==> src/rtl/alarm_ring_ctrl.sv <==
// rtl/alarm_ring_ctrl.sv - alarm ring sequencer: ring/snooze/stop handling, beep cadence, auto-stop
// One event acts per cycle (stop > snooze > tick > match); a button or disarm discards a coincident tick.
module alarm_ring_ctrl #(
  parameter int RING_SECS   = 60,
  parameter int SNOOZE_SECS = 300,
  parameter int MAX_SNOOZE  = 3,
  parameter int ON_SECS     = 4,
  parameter int OFF_SECS    = 1
) (
  input  logic       clk,
  input  logic       rst,
  input  logic       tick_1hz,
  input  logic       alarm_armed,
  input  logic       alarm_match,
  input  logic       stop_btn,
  input  logic       snooze_btn,
  output logic       melody_en,
  output logic       ringing,
  output logic       snoozing,
  output logic [3:0] snooze_cnt,
  output logic       missed
);

  localparam logic [1:0] ST_IDLE   = 2'd0;
  localparam logic [1:0] ST_RING   = 2'd1;
  localparam logic [1:0] ST_SNOOZE = 2'd2;

  localparam logic [9:0] RING_LIM   = 10'(RING_SECS);
  localparam logic [9:0] SNOOZE_LIM = 10'(SNOOZE_SECS);
  localparam logic [9:0] ON_LIM     = 10'(ON_SECS);
  localparam logic [9:0] OFF_LIM    = 10'(OFF_SECS);
  localparam logic [3:0] MAX_LIM    = 4'(MAX_SNOOZE);
  localparam logic       HAS_OFF    = (OFF_SECS > 0);

  if (RING_SECS < 1 || RING_SECS > 1023) begin : g_bad_ring
    $error("alarm_ring_ctrl: RING_SECS out of range 1..1023");
  end
  if (SNOOZE_SECS < 1 || SNOOZE_SECS > 1023) begin : g_bad_snooze
    $error("alarm_ring_ctrl: SNOOZE_SECS out of range 1..1023");
  end
  if (MAX_SNOOZE < 0 || MAX_SNOOZE > 15) begin : g_bad_max
    $error("alarm_ring_ctrl: MAX_SNOOZE out of range 0..15");
  end
  if (ON_SECS < 1 || ON_SECS > 1023 || OFF_SECS < 0 || OFF_SECS > 1023) begin : g_bad_cadence
    $error("alarm_ring_ctrl: cadence lengths out of range");
  end

  logic [1:0] state_q, state_d;
  logic [9:0] sec_q, sec_d, sec_inc;
  logic [9:0] phase_cnt_q, phase_cnt_d, phase_inc;
  logic       phase_off_q, phase_off_d;
  logic [3:0] snz_d;
  logic       missed_d;

  always_comb begin
    state_d     = state_q;
    sec_d       = sec_q;
    phase_cnt_d = phase_cnt_q;
    phase_off_d = phase_off_q;
    snz_d       = snooze_cnt;
    missed_d    = missed;
    sec_inc     = sec_q + 10'd1;
    phase_inc   = phase_cnt_q + 10'd1;

    if (!alarm_armed) begin
      state_d = ST_IDLE;
      snz_d   = 4'd0;
    end else begin
      case (state_q)
        ST_IDLE: begin
          if (stop_btn) begin
            missed_d = 1'b0;
          end else if (alarm_match) begin
            state_d     = ST_RING;
            sec_d       = 10'd0;
            phase_off_d = 1'b0;
            phase_cnt_d = 10'd0;
            missed_d    = 1'b0;
          end
        end
        ST_RING: begin
          if (stop_btn) begin
            state_d = ST_IDLE;
            snz_d   = 4'd0;
          end else if (snooze_btn) begin
            if (snooze_cnt < MAX_LIM) begin
              state_d = ST_SNOOZE;
              snz_d   = snooze_cnt + 4'd1;
              sec_d   = 10'd0;
            end else begin
              state_d = ST_IDLE;
              snz_d   = 4'd0;
            end
          end else if (tick_1hz) begin
            // Limit checked before increment so sec_cnt never wraps.
            if (sec_inc == RING_LIM) begin
              state_d  = ST_IDLE;
              missed_d = 1'b1;
              snz_d    = 4'd0;
            end else begin
              sec_d = sec_inc;
            end
            if (!phase_off_q) begin
              if (phase_inc == ON_LIM) begin
                phase_off_d = HAS_OFF;
                phase_cnt_d = 10'd0;
              end else begin
                phase_cnt_d = phase_inc;
              end
            end else begin
              if (phase_inc == OFF_LIM) begin
                phase_off_d = 1'b0;
                phase_cnt_d = 10'd0;
              end else begin
                phase_cnt_d = phase_inc;
              end
            end
          end
        end
        ST_SNOOZE: begin
          if (stop_btn) begin
            state_d = ST_IDLE;
            snz_d   = 4'd0;
          end else if (!snooze_btn && tick_1hz) begin
            if (sec_inc == SNOOZE_LIM) begin
              state_d     = ST_RING;
              sec_d       = 10'd0;
              phase_off_d = 1'b0;
              phase_cnt_d = 10'd0;
            end else begin
              sec_d = sec_inc;
            end
          end
        end
        default: begin
          state_d = ST_IDLE;
          snz_d   = 4'd0;
        end
      endcase
    end
  end

  always_ff @(posedge clk) begin
    if (rst) begin
      state_q     <= ST_IDLE;
      sec_q       <= 10'd0;
      phase_cnt_q <= 10'd0;
      phase_off_q <= 1'b0;
      snooze_cnt  <= 4'd0;
      missed      <= 1'b0;
      melody_en   <= 1'b0;
      ringing     <= 1'b0;
      snoozing    <= 1'b0;
    end else begin
      state_q     <= state_d;
      sec_q       <= sec_d;
      phase_cnt_q <= phase_cnt_d;
      phase_off_q <= phase_off_d;
      snooze_cnt  <= snz_d;
      missed      <= missed_d;
      melody_en   <= (state_d == ST_RING) && !phase_off_d;
      ringing     <= (state_d == ST_RING);
      snoozing    <= (state_d == ST_SNOOZE);
    end
  end

endmodule
==> config.mk <==
export PLATFORM = asap7
export DESIGN_NAME = alarm_ring_ctrl
export DESIGN_NICKNAME = d
export VERILOG_FILES = /design/src/rtl/alarm_ring_ctrl.sv
export SDC_FILE = /design/constraint.sdc
export NUM_CORES = 1
export LEC_CHECK = 0
export BUFFER_PORTS_ARGS = -buffer_cell BUFx2_ASAP7_75t_R
export CAP_MARGIN = 0
export CORE_ASPECT_RATIO = 0.9
export CORE_MARGIN = 0.5
export CORE_UTILIZATION = 50
export CORNER = BC
export CTS_BUF_LIST = BUFx16f_ASAP7_75t_R
export DETAILED_ROUTE_END_ITERATION = 8
export PLACE_DENSITY = 0.78
export SYNTH_ARGS = -nofsm -noshare
export SYNTH_HDL_FRONTEND = slang
export SYNTH_SLANG_ARGS = --single-unit
==> constraint.sdc <==
# times in ps, capacitances in fF
create_clock -name clk -period 290 [get_ports clk]
set_input_delay 14.5 -clock clk [delete_from_list [all_inputs] [get_ports clk]]
set_output_delay 14.5 -clock clk [all_outputs]
set_load 0.5 [all_outputs]
==> flow_metrics.env, run 1 <==
export IMPL_ctsLongestPathBuffers=2
export IMPL_drt_wl_total_um=485
export IMPL_endpoint_kind="flip-flop"
export IMPL_cts_buffers=3
export IMPL_rsz0062_at_grt="no"
export IMPL_portBuffers=12
export IMPL_hold_class="primary input to flip-flop"
export IMPL_ys_ff_latch=27
export IMPL_wire_per_inst_um=1.67
export IMPL_setup_viol=0
export IMPL_die_h_um=8.03
export IMPL_die_area_sq_um=70.7
export IMPL_yosys_warnings=1
export IMPL_r2r_end="sec_q[9]"
export IMPL_syn_area_sq_um=27.4
export IMPL_grt_max_degree=26
export IMPL_reg2reg_setup_slack_ps=41
export IMPL_hold_buffers=0
export IMPL_ys_types=34
export IMPL_synthArstFlopShare=0
export IMPL_fmax_mhz=4010
export IMPL_yosys_most_used_dff="DFFHQNx1"
export IMPL_layout_nets=249
export IMPL_place_congestion=0.523
export IMPL_startpoint="sec_q[0]"
export IMPL_p_leak_nw=18.9
export IMPL_max_slew_margin=0.620
export IMPL_path_class="flip-flop to flip-flop"
export IMPL_ir_drop_mv=3.71
export IMPL_yosysSeqAreaShare=0.287
export IMPL_drtIter0Drc=86
export IMPL_skew_ps=2.64
export IMPL_period_needed_ps=249
export IMPL_diodes=0
export IMPL_final_antenna_net_count=0
export IMPL_grt_pass1_wl_um=820
export IMPL_path_max_fanout=8
export IMPL_reg2reg_from="sec_q[0]"
export IMPL_drc=0
export IMPL_synth_top_cell_area_share=0.287
export IMPL_maxCapViolations=0
export IMPL_path_clk_slew_ps=11
export IMPL_tightest_slew_ps=121
export IMPL_grt_pass1_vias=1899
export IMPL_power_mw=0.321
export IMPL_gr_total_overflow=0
export IMPL_synth_area_leaders="DFFHQNx1, AOI21x1, OA21x2"
export IMPL_avgViaCountPerCell=7.41
export IMPL_drive_above_1_share=0.286
export IMPL_powerDensity_mw_per_mm2=10800
export IMPL_hold_start="rst"
export IMPL_worstHoldEndpoint="sec_q[8]"
export IMPL_fin_tns_setup_ps=0
export IMPL_die_w_um=8.81
export IMPL_cts_htree_levels=1
export IMPL_ios=15
export IMPL_postCtsResizedCells=0
export IMPL_synth_top_cells_by_count="INVx1, DFFHQNx1, AOI21x1, OA21x2, NAND2x1"
export IMPL_rows=25
export IMPL_insertion_delay_ps=30
export IMPL_finalCritPeriodShare=0.860
export IMPL_syn_avg_cell_area_sq_um=0.117
export IMPL_area_delta_synth_final_pct=8.13
export IMPL_clkSinkCount=27
export IMPL_cp_start_kind="flip-flop"
export IMPL_slew_violations=0
export IMPL_vias=2157
export IMPL_coreArea_sq_um=52.1
export IMPL_synthCells=235
export IMPL_yosysTopAreaCell="DFFHQNx1"
export IMPL_r2r_cells=7
export IMPL_hold_depth=2
export IMPL_initial_core_util=0.526
export IMPL_cts_tree="built"
export IMPL_root_buffer="BUFx16f"
export IMPL_required_ps=312
export IMPL_arrival_ps=271
export IMPL_grt_usage=0.0874
export IMPL_yosysMostFrequentCell="INVx1"
export IMPL_dr_pass1_iters=4
export IMPL_dpl_hpwl_um=351
export IMPL_hold_violations=0
export IMPL_postCtsSetupBuffers=0
export IMPL_outcome="finished, final reports clean"
## sequential cells by signal (all words and copies together) (netlist names)
name,cells
sec_q,10
ringing,1
phase_off_q,1
missed,1
melody_en,1
snooze_cnt,2
phase_cnt_q,10
snoozing,1
## stage by stage
stage | util | hold WS (ps) | instance area, sq um | instances | setup slack, ps
floorplan | - | 19.6 | 27.5 | 236 | 58.4
global placement | 0.550 | 34.3 | 28.6 | 287 | 42.1
detailed placement | 0.550 | 34.1 | 28.6 | 287 | 39.2
CTS | 0.569 | 1.70 | 29.7 | 291 | 43.2
global route | 0.569 | 1.20 | 29.7 | 291 | 34.4
finish | 0.569 | 0.605 | 29.7 | 291 | 40.7
## routing by layer
metal / track usage / vias up / wire, um
M1: - / 854 / -
M5: 0.0246 / 0 / 12
M3: 0.163 / 156 / 227
M2: 0.215 / 1130 / 198
M4: 0.0222 / 17 / 46
M6: 0 / 0 / 0
M7: 0 / - / 0
## layout make-up
type / count / area, sq um
Tap cell: 50 / 1.46
Multi-Input combinational cell: 162 / 16.8
Sequential cell: 27 / 7.87
Tie cell: 2 / 0.0875
Clock buffer: 3 / 0.962
Timing Repair Buffer: 14 / 1.05
Clock inverter: 1 / 0.0583
Inverter: 32 / 1.43
Fill cell: 268 / 22.5
## kinds of logic after synthesis
family                    count (synthesis)  share of synthesized area
and+or+nand+nor                          94                      0.328
buffers and inverters                    45                      0.101
other                                     1                    0.00159
DFF                                      27                      0.287
AOI/OAI and AO/OA                        66                      0.270
xor gates and xnor gates                  2                     0.0117
## worst max path at each step
stage	depth (start not counted)	to
after floorplan	7	sec_q[9]
after global placement	7	sec_q[9]
after detailed placement	7	sec_q[9]
after CTS	7	sec_q[9]
after global routing	7	sec_q[9]
final	7	sec_q[9]
## critical path: stages (launching register included)
cell and delay, ps:
DFFHQNx1 53, OR2x2 23, OR5x1 44, OR5x1 37
OAI21x1 24, BUFx3 25, AO21x1 13, AND3x2 20
## cell usage in the layout (no fill, tap or decap), types with 7 or more instances in the layout
cell and count:
AND4x1 9, OR4x1 10, AND3x1 12, AO21x1 12, OA211x2 7, OA21x2 14
AND2x2 11, INVx1 30, NAND2x1 13, BUFx2 12, NOR2x1 11, DFFHQNx1 27
AOI21x1 14, OR3x1 8, AO32x1 7
## report_power, final
group	leakage, nW	switching (mW)	internal (mW)
combinational	13.4	0.0175	0.0119
sequential	4.45	0.00126	0.142
clock	1.01	0.0524	0.0958
total	18.9	0.0712	0.249
(Power assumes the default switching activity.)
==> inputs of run 2 (changes only) <==
- RECOVER_POWER: default -> 50
==> run 2 against run 1 <==
Clock power barely moved. Sequential power about the same. Clock skew unchanged. Highest routed layer unchanged.
==> flow_metrics.env, run 2 (synthesis gave the netlist of run 1 again) <==
export IMPL_r2r_cells=7
export IMPL_grt_pass1_vias=1899
export IMPL_hold_violations=0
export IMPL_fin_util=0.568
export IMPL_cts_tree="built"
export IMPL_cp_start_kind="flip-flop"
export IMPL_die_h_um=8.03
export IMPL_ios=15
export IMPL_fin_tns_setup_ps=0
export IMPL_arrival_ps=271
export IMPL_cts_htree_levels=1
export IMPL_holdWs_ps=0.605
export IMPL_p_switching_mw=0.0712
export IMPL_tightest_slew_ps=121
export IMPL_r2r_end="sec_q[9]"
export IMPL_top_regs="phase_cnt_q x10, sec_q x10, snooze_cnt x2"
export IMPL_skew_ps=2.64
export IMPL_die_w_um=8.81
export IMPL_hold_depth=2
export IMPL_portBuffers=12
export IMPL_clkSinkCount=27
export IMPL_worstHoldEndpoint="sec_q[8]"
export IMPL_p_int_mw=0.249
export IMPL_dr_pass1_iters=4
export IMPL_drive_above_1_share=0.278
export IMPL_slew_violations=0
export IMPL_wire_per_inst_um=1.67
export IMPL_hold_start="rst"
export IMPL_drc=0
export IMPL_wl_m2_um=198
export IMPL_final_cell_mix="INVx1, DFFHQNx1, AOI21x1, OA21x2"
export IMPL_pwr_share_comb=0.092
export IMPL_setup_ws_ps=40.7
export IMPL_drt_wl_total_um=485
export IMPL_preCtsSetupSlack_ps=39.2
export IMPL_p_leak_nw=18.8
export IMPL_clock_power_share=0.462
export IMPL_rsz0062_at_grt="no"
export IMPL_postCtsSetupBuffers=0
export IMPL_layout_nets=249
export IMPL_hold_buffers=0
export IMPL_path_clk_slew_ps=11
export IMPL_place_congestion=0.523
export IMPL_gr_total_overflow=0
export IMPL_cts_buffers=3
export IMPL_die_area_sq_um=70.7
export IMPL_grt_usage=0.0874
export IMPL_m4_length_um=46
export IMPL_powerDensity_mw_per_mm2=10800
export IMPL_period_needed_ps=249
export IMPL_finalCritPeriodShare=0.860
export IMPL_path_common_cell="OR5x1"
export IMPL_switching_share=0.222
export IMPL_path_class="flip-flop to flip-flop"
export IMPL_final_antenna_net_count=0
export IMPL_avgViaCountPerCell=7.41
export IMPL_grt_pass1_wl_um=820
export IMPL_setup_viol=0
export IMPL_insertion_delay_ps=30
export IMPL_area_delta_synth_final_pct=7.97
export IMPL_required_ps=312
export IMPL_ctsLongestPathBuffers=2
export IMPL_path_max_fanout=8
export IMPL_critical_path_max_stage_delay_ps=53
export IMPL_grt_max_degree=26
export IMPL_vias=2157
export IMPL_dpl_hpwl_um=351
export IMPL_reg2reg_setup_slack_ps=41
export IMPL_initial_core_util=0.526
export IMPL_drtIter0Drc=86
export IMPL_power_mw=0.321
export IMPL_ir_drop_mv=3.71
export IMPL_layout_commonest_cell="INVx1"
export IMPL_reg2reg_from="sec_q[0]"
export IMPL_diodes=0
export IMPL_rows=25
export IMPL_hold_class="primary input to flip-flop"
export IMPL_coreArea_sq_um=52.1
export IMPL_critPathSlowestCell="DFFHQNx1"
export IMPL_root_buffer="BUFx16f"
export IMPL_endpoint_kind="flip-flop"
export IMPL_outcome="finished, final reports clean"
export IMPL_max_slew_margin=0.620
export IMPL_path_cells="OR2x2 > OR5x1 > OR5x1 > OAI21x1 > BUFx3 > AO21x1 > AND3x2"
export IMPL_seqPwrFrac=0.446
export IMPL_fmax_mhz=4010
export IMPL_postCtsResizedCells=0
export IMPL_maxCapViolations=0
export IMPL_routed_wl_m3_um=227
==> run 2: stage by stage <==
step / instances / instance area [sq um]
6_report: 291 / 29.6
5_1_grt: 291 / 29.6
4_1_cts: 291 / 29.7
3_5_place_dp: 287 / 28.6
3_3_place_gp: 287 / 28.6
2_1_floorplan: 236 / 27.5
==> run 2: worst max-delay path, delay by kind of cell, from the launching register on <==
family          cells  cell delay, ps
simple gates        4             124
flops               1              53
compound gates      2              37
buf+inv             1              25
==> run 2: final cells by class <==
cell class | instances | area (sq um)
Timing Repair Buffer | 14 | 1.04
Clock inverter | 1 | 0.0583
Multi-Input combinational cell | 162 | 16.8
Sequential cell | 27 | 7.87
Tap cell | 50 | 1.46
Fill cell | 270 | 22.5
Inverter | 32 | 1.40
Tie cell | 2 | 0.0875
Clock buffer | 3 | 0.962
==> run 2: how the worst max path moves through the flow <==
| stage | end | depth (start not counted) | startpoint | slack, ps |
|---|---|---|---|---|
| 2_1_floorplan | sec_q[9] | 7 | sec_q[1] | 58 |
| 3_3_place_gp | sec_q[9] | 7 | sec_q[0] | 42 |
| 3_5_place_dp | sec_q[9] | 7 | sec_q[0] | 39 |
| 4_1_cts | sec_q[9] | 7 | sec_q[0] | 43 |
| 5_1_grt | sec_q[9] | 7 | sec_q[0] | 34 |
| 6_report | sec_q[9] | 7 | sec_q[0] | 41 |
==> run 2: metal layers <==
| layer | up-vias | GRT usage | share of wire |
|---|---|---|---|
| M2 | 1130 | 0.215 | 0.41 |
| M4 | 17 | 0.0222 | 0.095 |
| M1 | 854 | - | - |
| M6 | 0 | 0 | 0 |
| M7 | - | 0 | 0 |
| M3 | 156 | 0.163 | 0.47 |
| M5 | 0 | 0.0246 | 0.025 |
==> run 2: power groups by stage <==
| stage | sequential, mW | combinational, mW | clock (mW) |
|---|---|---|---|
| 2_1_floorplan | 0.147 | 0.0268 | 0 |
| 3_3_place_gp | 0.147 | 0.0290 | 0 |
| 3_5_place_dp | 0.147 | 0.0291 | 0 |
| 4_1_cts | 0.143 | 0.0292 | 0.150 |
| 5_1_grt | 0.143 | 0.0306 | 0.153 |
| 6_report | 0.143 | 0.0293 | 0.148 |
==> inputs of run 3 (changes only) <==
- CORE_UTILIZATION: 50 -> 45
- PLACE_DENSITY: 0.78 -> 0.72
- clock period: 290 -> 250 ps (I/O delays scaled with it)
==> run 3 against run 2 <==
The run now ends with hold timing unresolved. Register-to-register slack worse by 24 ps. Combinational power up 20%. Non-clock buffer count up 4. Clock power up 16%. Cell area up 1.8%. Sequential share of layout area down 0.46 points. Setup slack worse by 24 ps. Largest cell class unchanged. Highest routed layer unchanged.
==> flow_metrics.env, run 3 (synthesis gave the netlist of run 1 again) <==
export IMPL_outcome="finished, violations left"
export IMPL_violations="hold timing"
export IMPL_portBuffers=12
export IMPL_holdWs_ps=-0.317
export IMPL_area_delta_synth_final_pct=9.88
export IMPL_worstHoldEndpoint="sec_q[8]"
export IMPL_grt_max_degree=26
export IMPL_diodes=0
export IMPL_tightest_slew_ps=120
export IMPL_postCtsResizedCells=0
export IMPL_required_ps=276
export IMPL_final_cell_mix="INVx1, DFFHQNx1, AOI21x1, OA21x2"
export IMPL_gr_total_overflow=0
export IMPL_ios=15
export IMPL_top_regs="phase_cnt_q x10, sec_q x10, snooze_cnt x2"
export IMPL_clkSinkCount=27
export IMPL_maxCapViolations=0
export IMPL_skew_ps=2.41
export IMPL_grt_usage=0.0816
export IMPL_hold_violations=1
export IMPL_reg2reg_setup_slack_ps=16
export IMPL_layout_commonest_cell="INVx1"
export IMPL_place_congestion=0.532
export IMPL_p_leak_nw=19.5
export IMPL_m4_usage=0.0172
export IMPL_insertion_delay_ps=30
export IMPL_drive_above_1_share=0.290
export IMPL_grt_m3_usage=0.165
export IMPL_drt_wl_total_um=490
export IMPL_vias=2140
export IMPL_grt_pass1_vias=1913
export IMPL_coreArea_sq_um=59.4
export IMPL_endpoint_kind="flip-flop"
export IMPL_powerDensity_mw_per_mm2=12300
export IMPL_hold_class="primary input to flip-flop"
export IMPL_rsz0062_at_grt="no"
export IMPL_ctsLongestPathBuffers=2
export IMPL_die_area_sq_um=77.6
export IMPL_cts_tree="built"
export IMPL_grt_busiest_layer="M2"
export IMPL_ir_drop_mv=7.73
export IMPL_path_max_fanout=11
export IMPL_hold_buffers=0
export IMPL_rows=27
export IMPL_hold_depth=2
export IMPL_r2r_cells=6
export IMPL_drc=0
export IMPL_final_antenna_net_count=0
export IMPL_arrival_ps=260
export IMPL_reg2reg_from="sec_q[1]"
export IMPL_finalCritPeriodShare=0.935
export IMPL_period_needed_ps=234
export IMPL_fillers=315
export IMPL_die_w_um=9.23
export IMPL_startpoint="sec_q[1]"
export IMPL_cts_htree_levels=1
export IMPL_setup_viol=0
export IMPL_path_clk_slew_ps=11
export IMPL_placed_area_sq_um=29.2
export IMPL_cp_start_kind="flip-flop"
export IMPL_dpl_hpwl_um=370
export IMPL_slew_violations=0
export IMPL_grt_pass1_wl_um=829
export IMPL_path_class="flip-flop to flip-flop"
export IMPL_root_buffer="BUFx16f"
export IMPL_wire_per_inst_um=1.64
export IMPL_fin_area_sq_um=30.2
export IMPL_die_h_um=8.41
export IMPL_fin_tns_setup_ps=0
export IMPL_dr_pass1_iters=3
export IMPL_grtUsagem2=0.195
export IMPL_hold_start="rst"
export IMPL_postCtsSetupBuffers=0
export IMPL_cts_buffers=3
export IMPL_avgViaCountPerCell=7.16
export IMPL_fmax_mhz=4280
export IMPL_layout_nets=253
export IMPL_max_slew_margin=0.625
export IMPL_drtIter0Drc=61
export IMPL_r2r_end="phase_cnt_q[8]"
export IMPL_initial_core_util=0.462
export IMPL_fin_util=0.507
run 3: final cells by class:
class | count | area (sq um) | share of cell area
inverters | 32 | 1.40 | 0.0464
tie cells | 2 | 0.0875 | 0.00290
multi-input cells | 162 | 16.8 | 0.556
repair buffers | 18 | 1.44 | 0.0479
clock inverters | 1 | 0.0583 | 0.00193
well taps | 54 | 1.57 | 0.0522
clock buffers | 3 | 0.962 | 0.0319
flip-flops and latches | 27 | 7.87 | 0.261
run 3: metal layers:
layer / vias up / routed length [um]
M7: - / 0
M6: 0 / 0
M5: 0 / 7
M4: 14 / 36
M3: 114 / 236
M2: 1150 / 210
M1: 862 / -
run 3: how the worst max path moves through the flow:
| stage | cells past startpoint | end |
|---|---|---|
| 2_1_floorplan | 7 | sec_q[9] |
| 3_3_place_gp | 7 | sec_q[6] |
| 3_5_place_dp | 6 | phase_cnt_q[8] |
| 4_1_cts | 7 | sec_q[0] |
| 5_1_grt | 7 | sec_q[6] |
| 6_report | 6 | phase_cnt_q[8] |
run 3: through the flow:
stage                     cells  power [mW]  worst slack [ps]
final                       299       0.372              16.3
after global routing        299       0.380              10.9
after CTS                   299       0.374              18.9
after detailed placement    295       0.206              14.0
after global placement      295       0.206              15.8
after floorplan             236       0.201              18.4
run 3: critical path, cell delays in order, from the launching register on:
cell and delay, ps:
DFFHQNx1 51, OR2x2 25, OR5x1 44, OAI21x1 28
OA211x2 44, OAI21x1 12, AO32x1 24
run 3: report_power, final:
| group | internal (mW) | switching, mW |
|---|---|---|
| clock | 0.111 | 0.0602 |
| sequential | 0.165 | 0.00109 |
| combinational | 0.0146 | 0.0207 |
| total | 0.290 | 0.0820 |
